## config.mk

```make
export PLATFORM = asap7
export DESIGN_NAME = wb_single_initiator
export DESIGN_NICKNAME = d
export VERILOG_FILES = /design/src/rtl/wb_single_initiator.sv
export SDC_FILE = /design/constraint.sdc
export NUM_CORES = 1
export LEC_CHECK = 0
export ABC_CLOCK_PERIOD_IN_PS = 279
export BUFFER_PORTS_ARGS = -buffer_cell BUFx2_ASAP7_75t_R
export CELL_PAD_IN_SITES_DETAIL_PLACEMENT = 1
export CELL_PAD_IN_SITES_GLOBAL_PLACEMENT = 2
export CORE_AREA = 1 1 14.5 24.8
export CORNER = BC
export CTS_CLUSTER_SIZE = 40
export DETAILED_ROUTE_END_ITERATION = 8
export DIE_AREA = 0 0 15.5 25.8
export GPL_ROUTABILITY_DRIVEN = 0
export PLACE_DENSITY_LB_ADDON = 0.05
export SLEW_MARGIN = 10
export SYNTH_ARGS = -nofsm -noshare
export SYNTH_HDL_FRONTEND = slang
export SYNTH_SLANG_ARGS = --single-unit
```

## constraint.sdc

```tcl
# times in ps, capacitances in fF
create_clock -name sys_clk -period 279 [get_ports sys_clk]
set_clock_uncertainty 5 [all_clocks]
set_input_delay 55.8 -clock sys_clk [delete_from_list [all_inputs] [get_ports sys_clk]]
set_output_delay 55.8 -clock sys_clk [all_outputs]
set_load 5 [all_outputs]
```

## src/rtl/wb_single_initiator.sv

```systemverilog
// Wishbone classic (B3) single-beat initiator.
// Accepts one read/write command over valid/ready and runs it as one bus cycle.
// The cycle ends on ack, err or a bounded timeout, and the result comes back
// as one valid/ready response. Only one transaction is in flight at a time.
// Every output is a register, so no input reaches an output combinationally.
module wb_single_initiator #(
   parameter int ADR_W   = 30,
   parameter int DAT_W   = 32,
   parameter int TIMEOUT = 255
) (
   input  logic               sys_clk,
   input  logic               sys_rst,
   // command channel
   input  logic               cmd_valid,
   output logic               cmd_ready,
   input  logic               cmd_we,
   input  logic [ADR_W-1:0]   cmd_adr,
   input  logic [DAT_W-1:0]   cmd_dat,
   input  logic [DAT_W/8-1:0] cmd_sel,
   // response channel
   output logic               rsp_valid,
   input  logic               rsp_ready,
   output logic [DAT_W-1:0]   rsp_dat,
   output logic               rsp_err,
   output logic               rsp_timeout,
   // Wishbone initiator port
   output logic               wb_cyc,
   output logic               wb_stb,
   output logic               wb_we,
   output logic [ADR_W-1:0]   wb_adr,
   output logic [DAT_W-1:0]   wb_dat_w,
   output logic [DAT_W/8-1:0] wb_sel,
   input  logic [DAT_W-1:0]   wb_dat_r,
   input  logic               wb_ack,
   input  logic               wb_err
);

   localparam int SEL_W = DAT_W / 8;
   localparam int CNT_W = 16;
   // Count value of the last cycle stb may stay up without a reply.
   localparam logic [CNT_W-1:0] CNT_LAST = CNT_W'(TIMEOUT - 1);

   typedef enum logic [1:0] {
      S_IDLE = 2'd0,
      S_BUS  = 2'd1,
      S_RESP = 2'd2
   } state_e;

   state_e             state_q;
   logic [CNT_W-1:0]   cnt_q;
   logic [CNT_W-1:0]   cnt_d;
   logic               cmd_ready_q;
   logic               rsp_valid_q;
   logic [DAT_W-1:0]   rsp_dat_q;
   logic               rsp_err_q;
   logic               rsp_timeout_q;
   logic               wb_cyc_q;
   logic               wb_stb_q;
   logic               wb_we_q;
   logic [ADR_W-1:0]   wb_adr_q;
   logic [DAT_W-1:0]   wb_dat_w_q;
   logic [SEL_W-1:0]   wb_sel_q;

   // Saturating next value of the bus-cycle counter.
   always_comb begin
      cnt_d = cnt_q;
      if (cnt_q != '1) begin
         cnt_d = cnt_q + CNT_W'(1);
      end
   end

   // Control FSM: command accept, bus cycle with termination, response hold.
   always_ff @(posedge sys_clk) begin
      // NOTE: non-blocking assignments only here; every right-hand side then
      // reads the pre-edge value regardless of statement order.
      if (sys_rst) begin
         state_q       <= S_IDLE;
         cnt_q         <= '0;
         cmd_ready_q   <= 1'b1;
         rsp_valid_q   <= 1'b0;
         rsp_dat_q     <= '0;
         rsp_err_q     <= 1'b0;
         rsp_timeout_q <= 1'b0;
         wb_cyc_q      <= 1'b0;
         wb_stb_q      <= 1'b0;
         wb_we_q       <= 1'b0;
         wb_adr_q      <= '0;
         wb_dat_w_q    <= '0;
         wb_sel_q      <= '0;
      end else begin
         case (state_q)
            S_IDLE: begin
               if (cmd_valid && cmd_ready_q) begin
                  wb_we_q     <= cmd_we;
                  wb_adr_q    <= cmd_adr;
                  wb_dat_w_q  <= cmd_dat;
                  wb_sel_q    <= cmd_sel;
                  wb_cyc_q    <= 1'b1;
                  wb_stb_q    <= 1'b1;
                  cnt_q       <= '0;
                  cmd_ready_q <= 1'b0;
                  state_q     <= S_BUS;
               end
            end

            S_BUS: begin
               cnt_q <= cnt_d;
               // err wins over ack; a reply on the last counted cycle is a
               // real reply, not a timeout.
               if (wb_err) begin
                  rsp_dat_q     <= '0;
                  rsp_err_q     <= 1'b1;
                  rsp_timeout_q <= 1'b0;
                  rsp_valid_q   <= 1'b1;
                  wb_cyc_q      <= 1'b0;
                  wb_stb_q      <= 1'b0;
                  state_q       <= S_RESP;
               end else if (wb_ack) begin
                  rsp_dat_q     <= wb_we_q ? '0 : wb_dat_r;
                  rsp_err_q     <= 1'b0;
                  rsp_timeout_q <= 1'b0;
                  rsp_valid_q   <= 1'b1;
                  wb_cyc_q      <= 1'b0;
                  wb_stb_q      <= 1'b0;
                  state_q       <= S_RESP;
               end else if (cnt_q == CNT_LAST) begin
                  rsp_dat_q     <= '0;
                  rsp_err_q     <= 1'b1;
                  rsp_timeout_q <= 1'b1;
                  rsp_valid_q   <= 1'b1;
                  wb_cyc_q      <= 1'b0;
                  wb_stb_q      <= 1'b0;
                  state_q       <= S_RESP;
               end
            end

            S_RESP: begin
               // rsp_dat deliberately keeps its value after acceptance.
               if (rsp_ready) begin
                  rsp_valid_q   <= 1'b0;
                  rsp_err_q     <= 1'b0;
                  rsp_timeout_q <= 1'b0;
                  cmd_ready_q   <= 1'b1;
                  state_q       <= S_IDLE;
               end
            end

            // NOTE: the unused encoding recovers to IDLE instead of locking up.
            default: begin
               state_q     <= S_IDLE;
               cmd_ready_q <= 1'b1;
               rsp_valid_q <= 1'b0;
               wb_cyc_q    <= 1'b0;
               wb_stb_q    <= 1'b0;
            end
         endcase
      end
   end

   assign cmd_ready   = cmd_ready_q;
   assign rsp_valid   = rsp_valid_q;
   assign rsp_dat     = rsp_dat_q;
   assign rsp_err     = rsp_err_q;
   assign rsp_timeout = rsp_timeout_q;
   assign wb_cyc      = wb_cyc_q;
   assign wb_stb      = wb_stb_q;
   assign wb_we       = wb_we_q;
   assign wb_adr      = wb_adr_q;
   assign wb_dat_w    = wb_dat_w_q;
   assign wb_sel      = wb_sel_q;

endmodule

```

==> results.yml, run 1 <==
sta:
  min_period_ps: 235
  slew_headroom_pct: 60.9
  hold_viol_final: 0
  slew_violations: 0
  setup_viol: 0
  max_freq_mhz: 4260
  setup_tns_ps: 0
  tightest_slew_ps: 125
  timing.hold.ws_ps: 10.8
  rsz0062_at_grt: "no"
  finalCritPeriodShare_pct: 84.1
die:
  die_height_um: 25.8
  fp.coreArea_sq_um: 316
  ioPinCount: 210
  die_w_um: 15.5
  die_area_sq_um: 400
  start_util_pct: 24.8
  rows: 87
clocking:
  insertion_delay_ps: 60
  root_buffer: "BUFx8"
  clk_path_buf_depth: 2
  cts_tree: "built"
  ctsResizeCount: 0
  hold_buffers: 0
  clkTransAtPathRegs_ps: 9
  clock_sinks: 122
  post-cts-setup-buffers: 0
  numCtsBuffers: 17
  h-tree-depth: 4
grt:
  overflow: 0
  grt_max_degree: 42
  grt_pass1_wl_mm: 3.46
  globalRouteTotalUtil_pct: 6.97
  grt_pass1_vias: 6135
hold_path:
  hp-class: "in -> reg"
logic_synthesis:
  synth_comb_area_leader: "simple AND/OR/NAND/NOR gates"
  syn_nets: 729
  synthFlopType: "DFFHQNx1"
  synth_cell_types: 33
  synthMostInstantiatedCell: "DFFHQNx1"
  synth_top_area_share_pct: 45.4
  seq_area_frac_synth_pct: 45.4
  synthXorXnorAreaFrac_pct: 0.615
  syn_area_sq_um: 78.3
  synthAdderAreaFrac_pct: 0
  ys_top_cells_by_area: "DFFHQNx1 45%, OA211x2 11%, NAND2x1 7.9%"
  async_flop_share_pct: 0
  ys_top_cells_by_count: "122 x DFFHQNx1, 120 x INVx1, 72 x OA211x2, 71 x NAND2x1, 39 x NOR2x1"
  synth.avg_cell_area_sq_um: 0.125
  syn-instance-count: 624
  synth-compound-area-share_pct: 18.9
  yosys.area_share.simple_pct: 23.5
  yosys_register_bits: 122
  yosys_warnings: 1
  synth_top_area_cell: "DFFHQNx1"
layout:
  fin_nets: 927
  fin_area_sq_um: 105
  final_util_pct: 33.1
  area_growth_pct: 33.6
  diodes: 0
  drive_gt1_share_pct: 43.2
  n_fill_cell: 1868
critical_path:
  worstPathRequired_ps: 321
  worstSetupPathType: "reg -> reg"
  crit_chain: "AND4x1 -> AND4x1 -> AO21x1 -> BUFx3 -> AND4x1 -> AO21x1"
  path_max_fanout: 35
  endpoint_kind: "flop"
  cp-start-kind: "flop"
  crit_buf_inv: 1
  crit_top_cell: "AND4x1"
  slowest_stage: "DFFHQNx1"
  arrival_ps: 276
  cpPeakStageDelay_ps: 53
  cp_top_family: "simple AND/OR/NAND/NOR gates"
drt:
  firstDrtPassIters: 3
  drc: 0
  via_per_inst: 6.17
  vias: 6222
  drt_iter0_drc: 72
  routed_wl_mm: 2.28
  ant_nets: 0
  wire_per_inst_um: 2.26
run_status:
  outcome: "complete, no violations"
flow_run:
  cap_viol_max_count: 0
placement:
  dpl_cell_area_sq_um: 96.5
  dp_hpwl_mm: 1.72
  io_buffers: 209
pwr:
  powerDensity_nw_per_um2: 21400
  irDropWorstVdd_mv: 7.57
  leakage_nw: 65.1
-- path summary, 6_finish.rpt --
| check | from | slack, ps | end | cells after the start |
|---|---|---|---|---|
| worst max-delay path | cnt_q[8] | 44 | rsp_dat[14] | 6 |
| worst min-delay path | cmd_adr[2] | 11 | wb_adr[2] | 2 |
| worst max register to register | cnt_q[8] | 44 | rsp_dat[14] | 6 |
| worst min register to register | cnt_q[7] | 36 | cnt_q[7] | 1 |
-- layout by cell type, fill, tap and decap left out, types with 2 or more instances in the layout --
cell	count
AND2x2	5
AND3x1	10
AND4x1	36
AND4x2	3
AND5x1	5
AO21x1	36
AO21x2	7
AOI21x1	4
AOI221x1	2
BUFx12	8
BUFx16f	16
BUFx2	214
BUFx3	11
BUFx6f	5
DFFHQNx1	122
INVx1	120
NAND2x1	71
NOR2x1	39
OA211x2	72
OA21x2	4
OAI21x1	7
OR2x2	5
OR3x1	8
OR4x1	5
OR5x1	5
XNOR2x2	3
-- worst reg2reg max path, stage by stage (launching register included) --
cell	delay [ps]
DFFHQNx1	53
AND4x1	28
AND4x1	22
AO21x1	21
BUFx3	35
AND4x1	46
AO21x1	12
-- kinds of logic (layout without fill, tap and decap cells) --
kind of cell              after synthesis  in the layout
buffers and inverters                 167            378
and+or+nand+nor                       197            197
AOI/OAI and AO/OA                     135            135
DFF                                   122            122
xor gates and xnor gates                3              3
-- layer usage --
layer  global-route usage [%]  wire length, um  up-vias  share of wire, %
M7                          0                0        -                 0
M6                          0                0        0                 0
M5                       2.78              107        0               4.7
M4                       3.16              190       94               8.3
M3                       13.6             1070      337                47
M2                       14.6              913     3323                40
M1                          -                -     2468                 -
-- power breakdown --
part	switching (W)	leakage [nW]	total (W)	internal, W
registers	0.0000326	19.9	0.000762	0.000729
logic	0.000203	37.3	0.000353	0.000149
clock network	0.000320	7.92	0.00113	0.000810
total	0.000555	65.1	0.00224	0.00169
-- final cells by class --
| class | instances | area (sq um) | share of cell area (%) |
|---|---|---|---|
| timing repair buffer | 225 | 16.9 | 16.2 |
| clock inverter | 1 | 0.0729 | 0.0697 |
| inverter | 121 | 5.31 | 5.07 |
| tap | 174 | 5.07 | 4.85 |
| sequential | 122 | 35.6 | 34.0 |
| multi-input combinational | 335 | 33.7 | 32.2 |
| clock buffer | 31 | 7.98 | 7.62 |
-- flip-flops by register name, indices dropped and copies added (netlist names) --
| name | count |
|---|---|
| cmd_ready | 1 |
| cnt_q | 16 |
| rsp_dat | 32 |
| rsp_err | 1 |
| rsp_timeout | 1 |
| rsp_valid | 1 |
| state_q | 2 |
| wb_adr | 30 |
| wb_dat_w | 32 |
| wb_sel | 4 |
| wb_stb | 1 |
| wb_we | 1 |
-- stage by stage --
step                      instances  setup WS, ps  power (W)
final                          1009          44.3    0.00224
after CTS                      1009          51.7    0.00227
after global routing           1009          36.7    0.00231
after global placement          977          49.6    0.00113
after floorplan                 624          75.7    0.00103
after detailed placement        977          49.6    0.00113
(Power assumes the default switching activity.)
==> run 2, diff against run 1 <==
- ABC_AREA: unset -> 1
- ABC_CLOCK_PERIOD_IN_PS: 279 -> 226
- CORE_AREA: 1 1 14.5 24.8 -> 1 1 15.2 25.9
- DIE_AREA: 0 0 15.5 25.8 -> 0 0 16.2 26.9
- clock period: 279 -> 226 ps (I/O delays scaled with it)
==> results.yml, run 2 <==
clocking:
  h-tree-depth: 4
  hold_buffers: 0
  insertion_delay_ps: 59
  numCtsBuffers: 17
  ctsResizeCount: 0
  root_buffer: "BUFx8"
  cts_tree: "built"
  post-cts-setup-buffers: 0
  clkTransAtPathRegs_ps: 10
  clk_path_buf_depth: 2
  clock_sinks: 122
logic_synthesis:
  syn_nets: 804
  seq_area_frac_synth_pct: 41.2
  synth_cell_types: 23
  yosys_register_bits: 122
  synth_top_area_share_pct: 41.2
  ys_top_cells_by_area: "DFFHQNx1 41%, OA21x2 17%, NOR2x1 7.4%"
  syn_area_sq_um: 86.3
  synthMostInstantiatedCell: "OA21x2"
  async_flop_share_pct: 0
  synth.avg_cell_area_sq_um: 0.123
  ys_top_cells_by_count: "142 x OA21x2, 129 x INVx1, 122 x DFFHQNx1, 73 x NOR2x1, 37 x NAND2x1"
  yosys_warnings: 1
  synthFlopType: "DFFHQNx1"
  synth_top_area_cell: "DFFHQNx1"
  syn-instance-count: 699
pwr:
  irDropWorstVdd_mv: 6.73
  powerDensity_nw_per_um2: 25800
  leakage_nw: 68.3
drt:
  via_per_inst: 5.73
  firstDrtPassIters: 2
  wire_per_inst_um: 2.16
  routed_wl_mm: 2.37
  drt_iter0_drc: 73
  vias: 6274
  ant_nets: 0
  drc: 0
layout:
  diodes: 0
  area_growth_pct: 29.8
  n_fill_cell: 2030
  layout_common_cells: "209 x BUFx2, 142 x OA21x2, 127 x INVx1"
  drive_gt1_share_pct: 49.5
  layout_commonest_cell: "BUFx2"
  fin_nets: 1005
critical_path:
  cpPeakStageDelay_ps: 59
  slowest_stage: "DFFHQNx1"
  crit_chain: "NOR2x2 -> NAND2x2 -> INVx1 -> AND2x2 -> XOR2x2 -> NAND2x1 -> AOI21x1"
  worstPathRequired_ps: 265
  endpoint_kind: "flop"
  worstSetupPathType: "reg -> reg"
  arrival_ps: 249
  r2r_start: "cnt_q[0]"
  cp-start-kind: "flop"
  path_max_fanout: 5
  crit_start: "cnt_q[0]"
sta:
  hold_viol_final: 0
  setup_tns_ps: 0
  slew_headroom_pct: 63.4
  min_period_ps: 210
  max_freq_mhz: 4760
  finalCritPeriodShare_pct: 92.9
  setup_slack_ps: 16.0
  setup_viol: 0
  tightest_slew_ps: 117
  timing.hold.ws_ps: 5.95
  rsz0062_at_grt: "no"
  slew_violations: 0
flow_run:
  cap_viol_max_count: 0
grt:
  overflow: 0
  grt_max_degree: 45
  grt_pass1_vias: 6514
  globalRouteTotalUtil_pct: 6.66
  grt_pass1_wl_mm: 3.62
placement:
  dp_hpwl_mm: 1.80
  pre_cts_slack_ps: 15.7
  io_buffers: 209
hold_path:
  min-delay-start: "rsp_ready"
  hp-class: "in -> reg"
die:
  die_area_sq_um: 436
  rows: 91
  die_w_um: 16.2
  ioPinCount: 210
  start_util_pct: 24.8
  die_height_um: 26.9
  fp.coreArea_sq_um: 348
run_status:
  outcome: "complete, no violations"
==> run 2: changes by cell type after synthesis, moves of 18 or more <==
cell	before	now
NAND2x1	71	37
OA21x2	4	142
AND4x1	36	0
AND3x1	10	34
NOR2x2	0	18
NOR2x1	39	73
OA211x2	72	0
==> run 2: critical path, delay by kind of cell, from the launching register on <==
family / cells / cell delay (ps)
buf+inv: 1 / 19
compound gates: 1 / 9
xor+xnor: 1 / 26
flops: 1 / 59
simple gates: 4 / 74
==> run 2: layout make-up <==
type / instances / area [sq um] / area share [%]
clock inverter: 6 / 0.525 / 0.468
inverter: 130 / 5.74 / 5.13
timing repair buffer: 229 / 17.4 / 15.5
clock buffer: 25 / 7.14 / 6.37
sequential: 122 / 35.6 / 31.7
tap: 182 / 5.31 / 4.74
multi-input combinational: 400 / 40.4 / 36.0
==> run 2: metrics by stage <==
stage,area (sq um),std cells,power [W],util (%)
after floorplan,86.3,699,0.00143,-
after global placement,104,1063,0.00158,30.0
after detailed placement,104,1063,0.00158,30.0
after CTS,112,1094,0.00293,32.2
after global routing,112,1094,0.00297,32.2
final,112,1094,0.00289,32.2
==> run 2: worst paths after layout <==
path | end | slack, ps | cells after the start
worst min register to register | rsp_valid | 32 | 1
worst min-delay path | state_q[1] | 6 | 3
worst max-delay path | cnt_q[7] | 16 | 7
worst max register to register | cnt_q[7] | 16 | 7
==> run 2: kinds of logic (layout without fill, tap and decap cells) <==
| logic type | count (synthesis) | after routing | synth area share [%] |
|---|---|---|---|
| compound gates | 210 | 210 | 25.0 |
| simple gates | 187 | 187 | 21.3 |
| buf+inv | 177 | 390 | 12.0 |
| flops | 122 | 122 | 41.2 |
| xor+xnor | 3 | 3 | 0.557 |
==> run 2: where the power goes <==
part           total (W)  leakage, nW  switching, W  internal [W]
clock            0.00134         7.53      0.000421      0.000918
combinational   0.000591         41.0      0.000346      0.000245
sequential      0.000960         19.8     0.0000305      0.000930
total            0.00289         68.3      0.000797       0.00209
==> run 2: metal layers <==
layer	global-route usage [%]	vias to the layer above	wire [um]
M1	-	2586	-
M2	14.2	3307	956
M3	13.1	286	1110
M4	2.54	95	182
M5	2.80	0	114
M6	0	0	0
M7	0	-	0
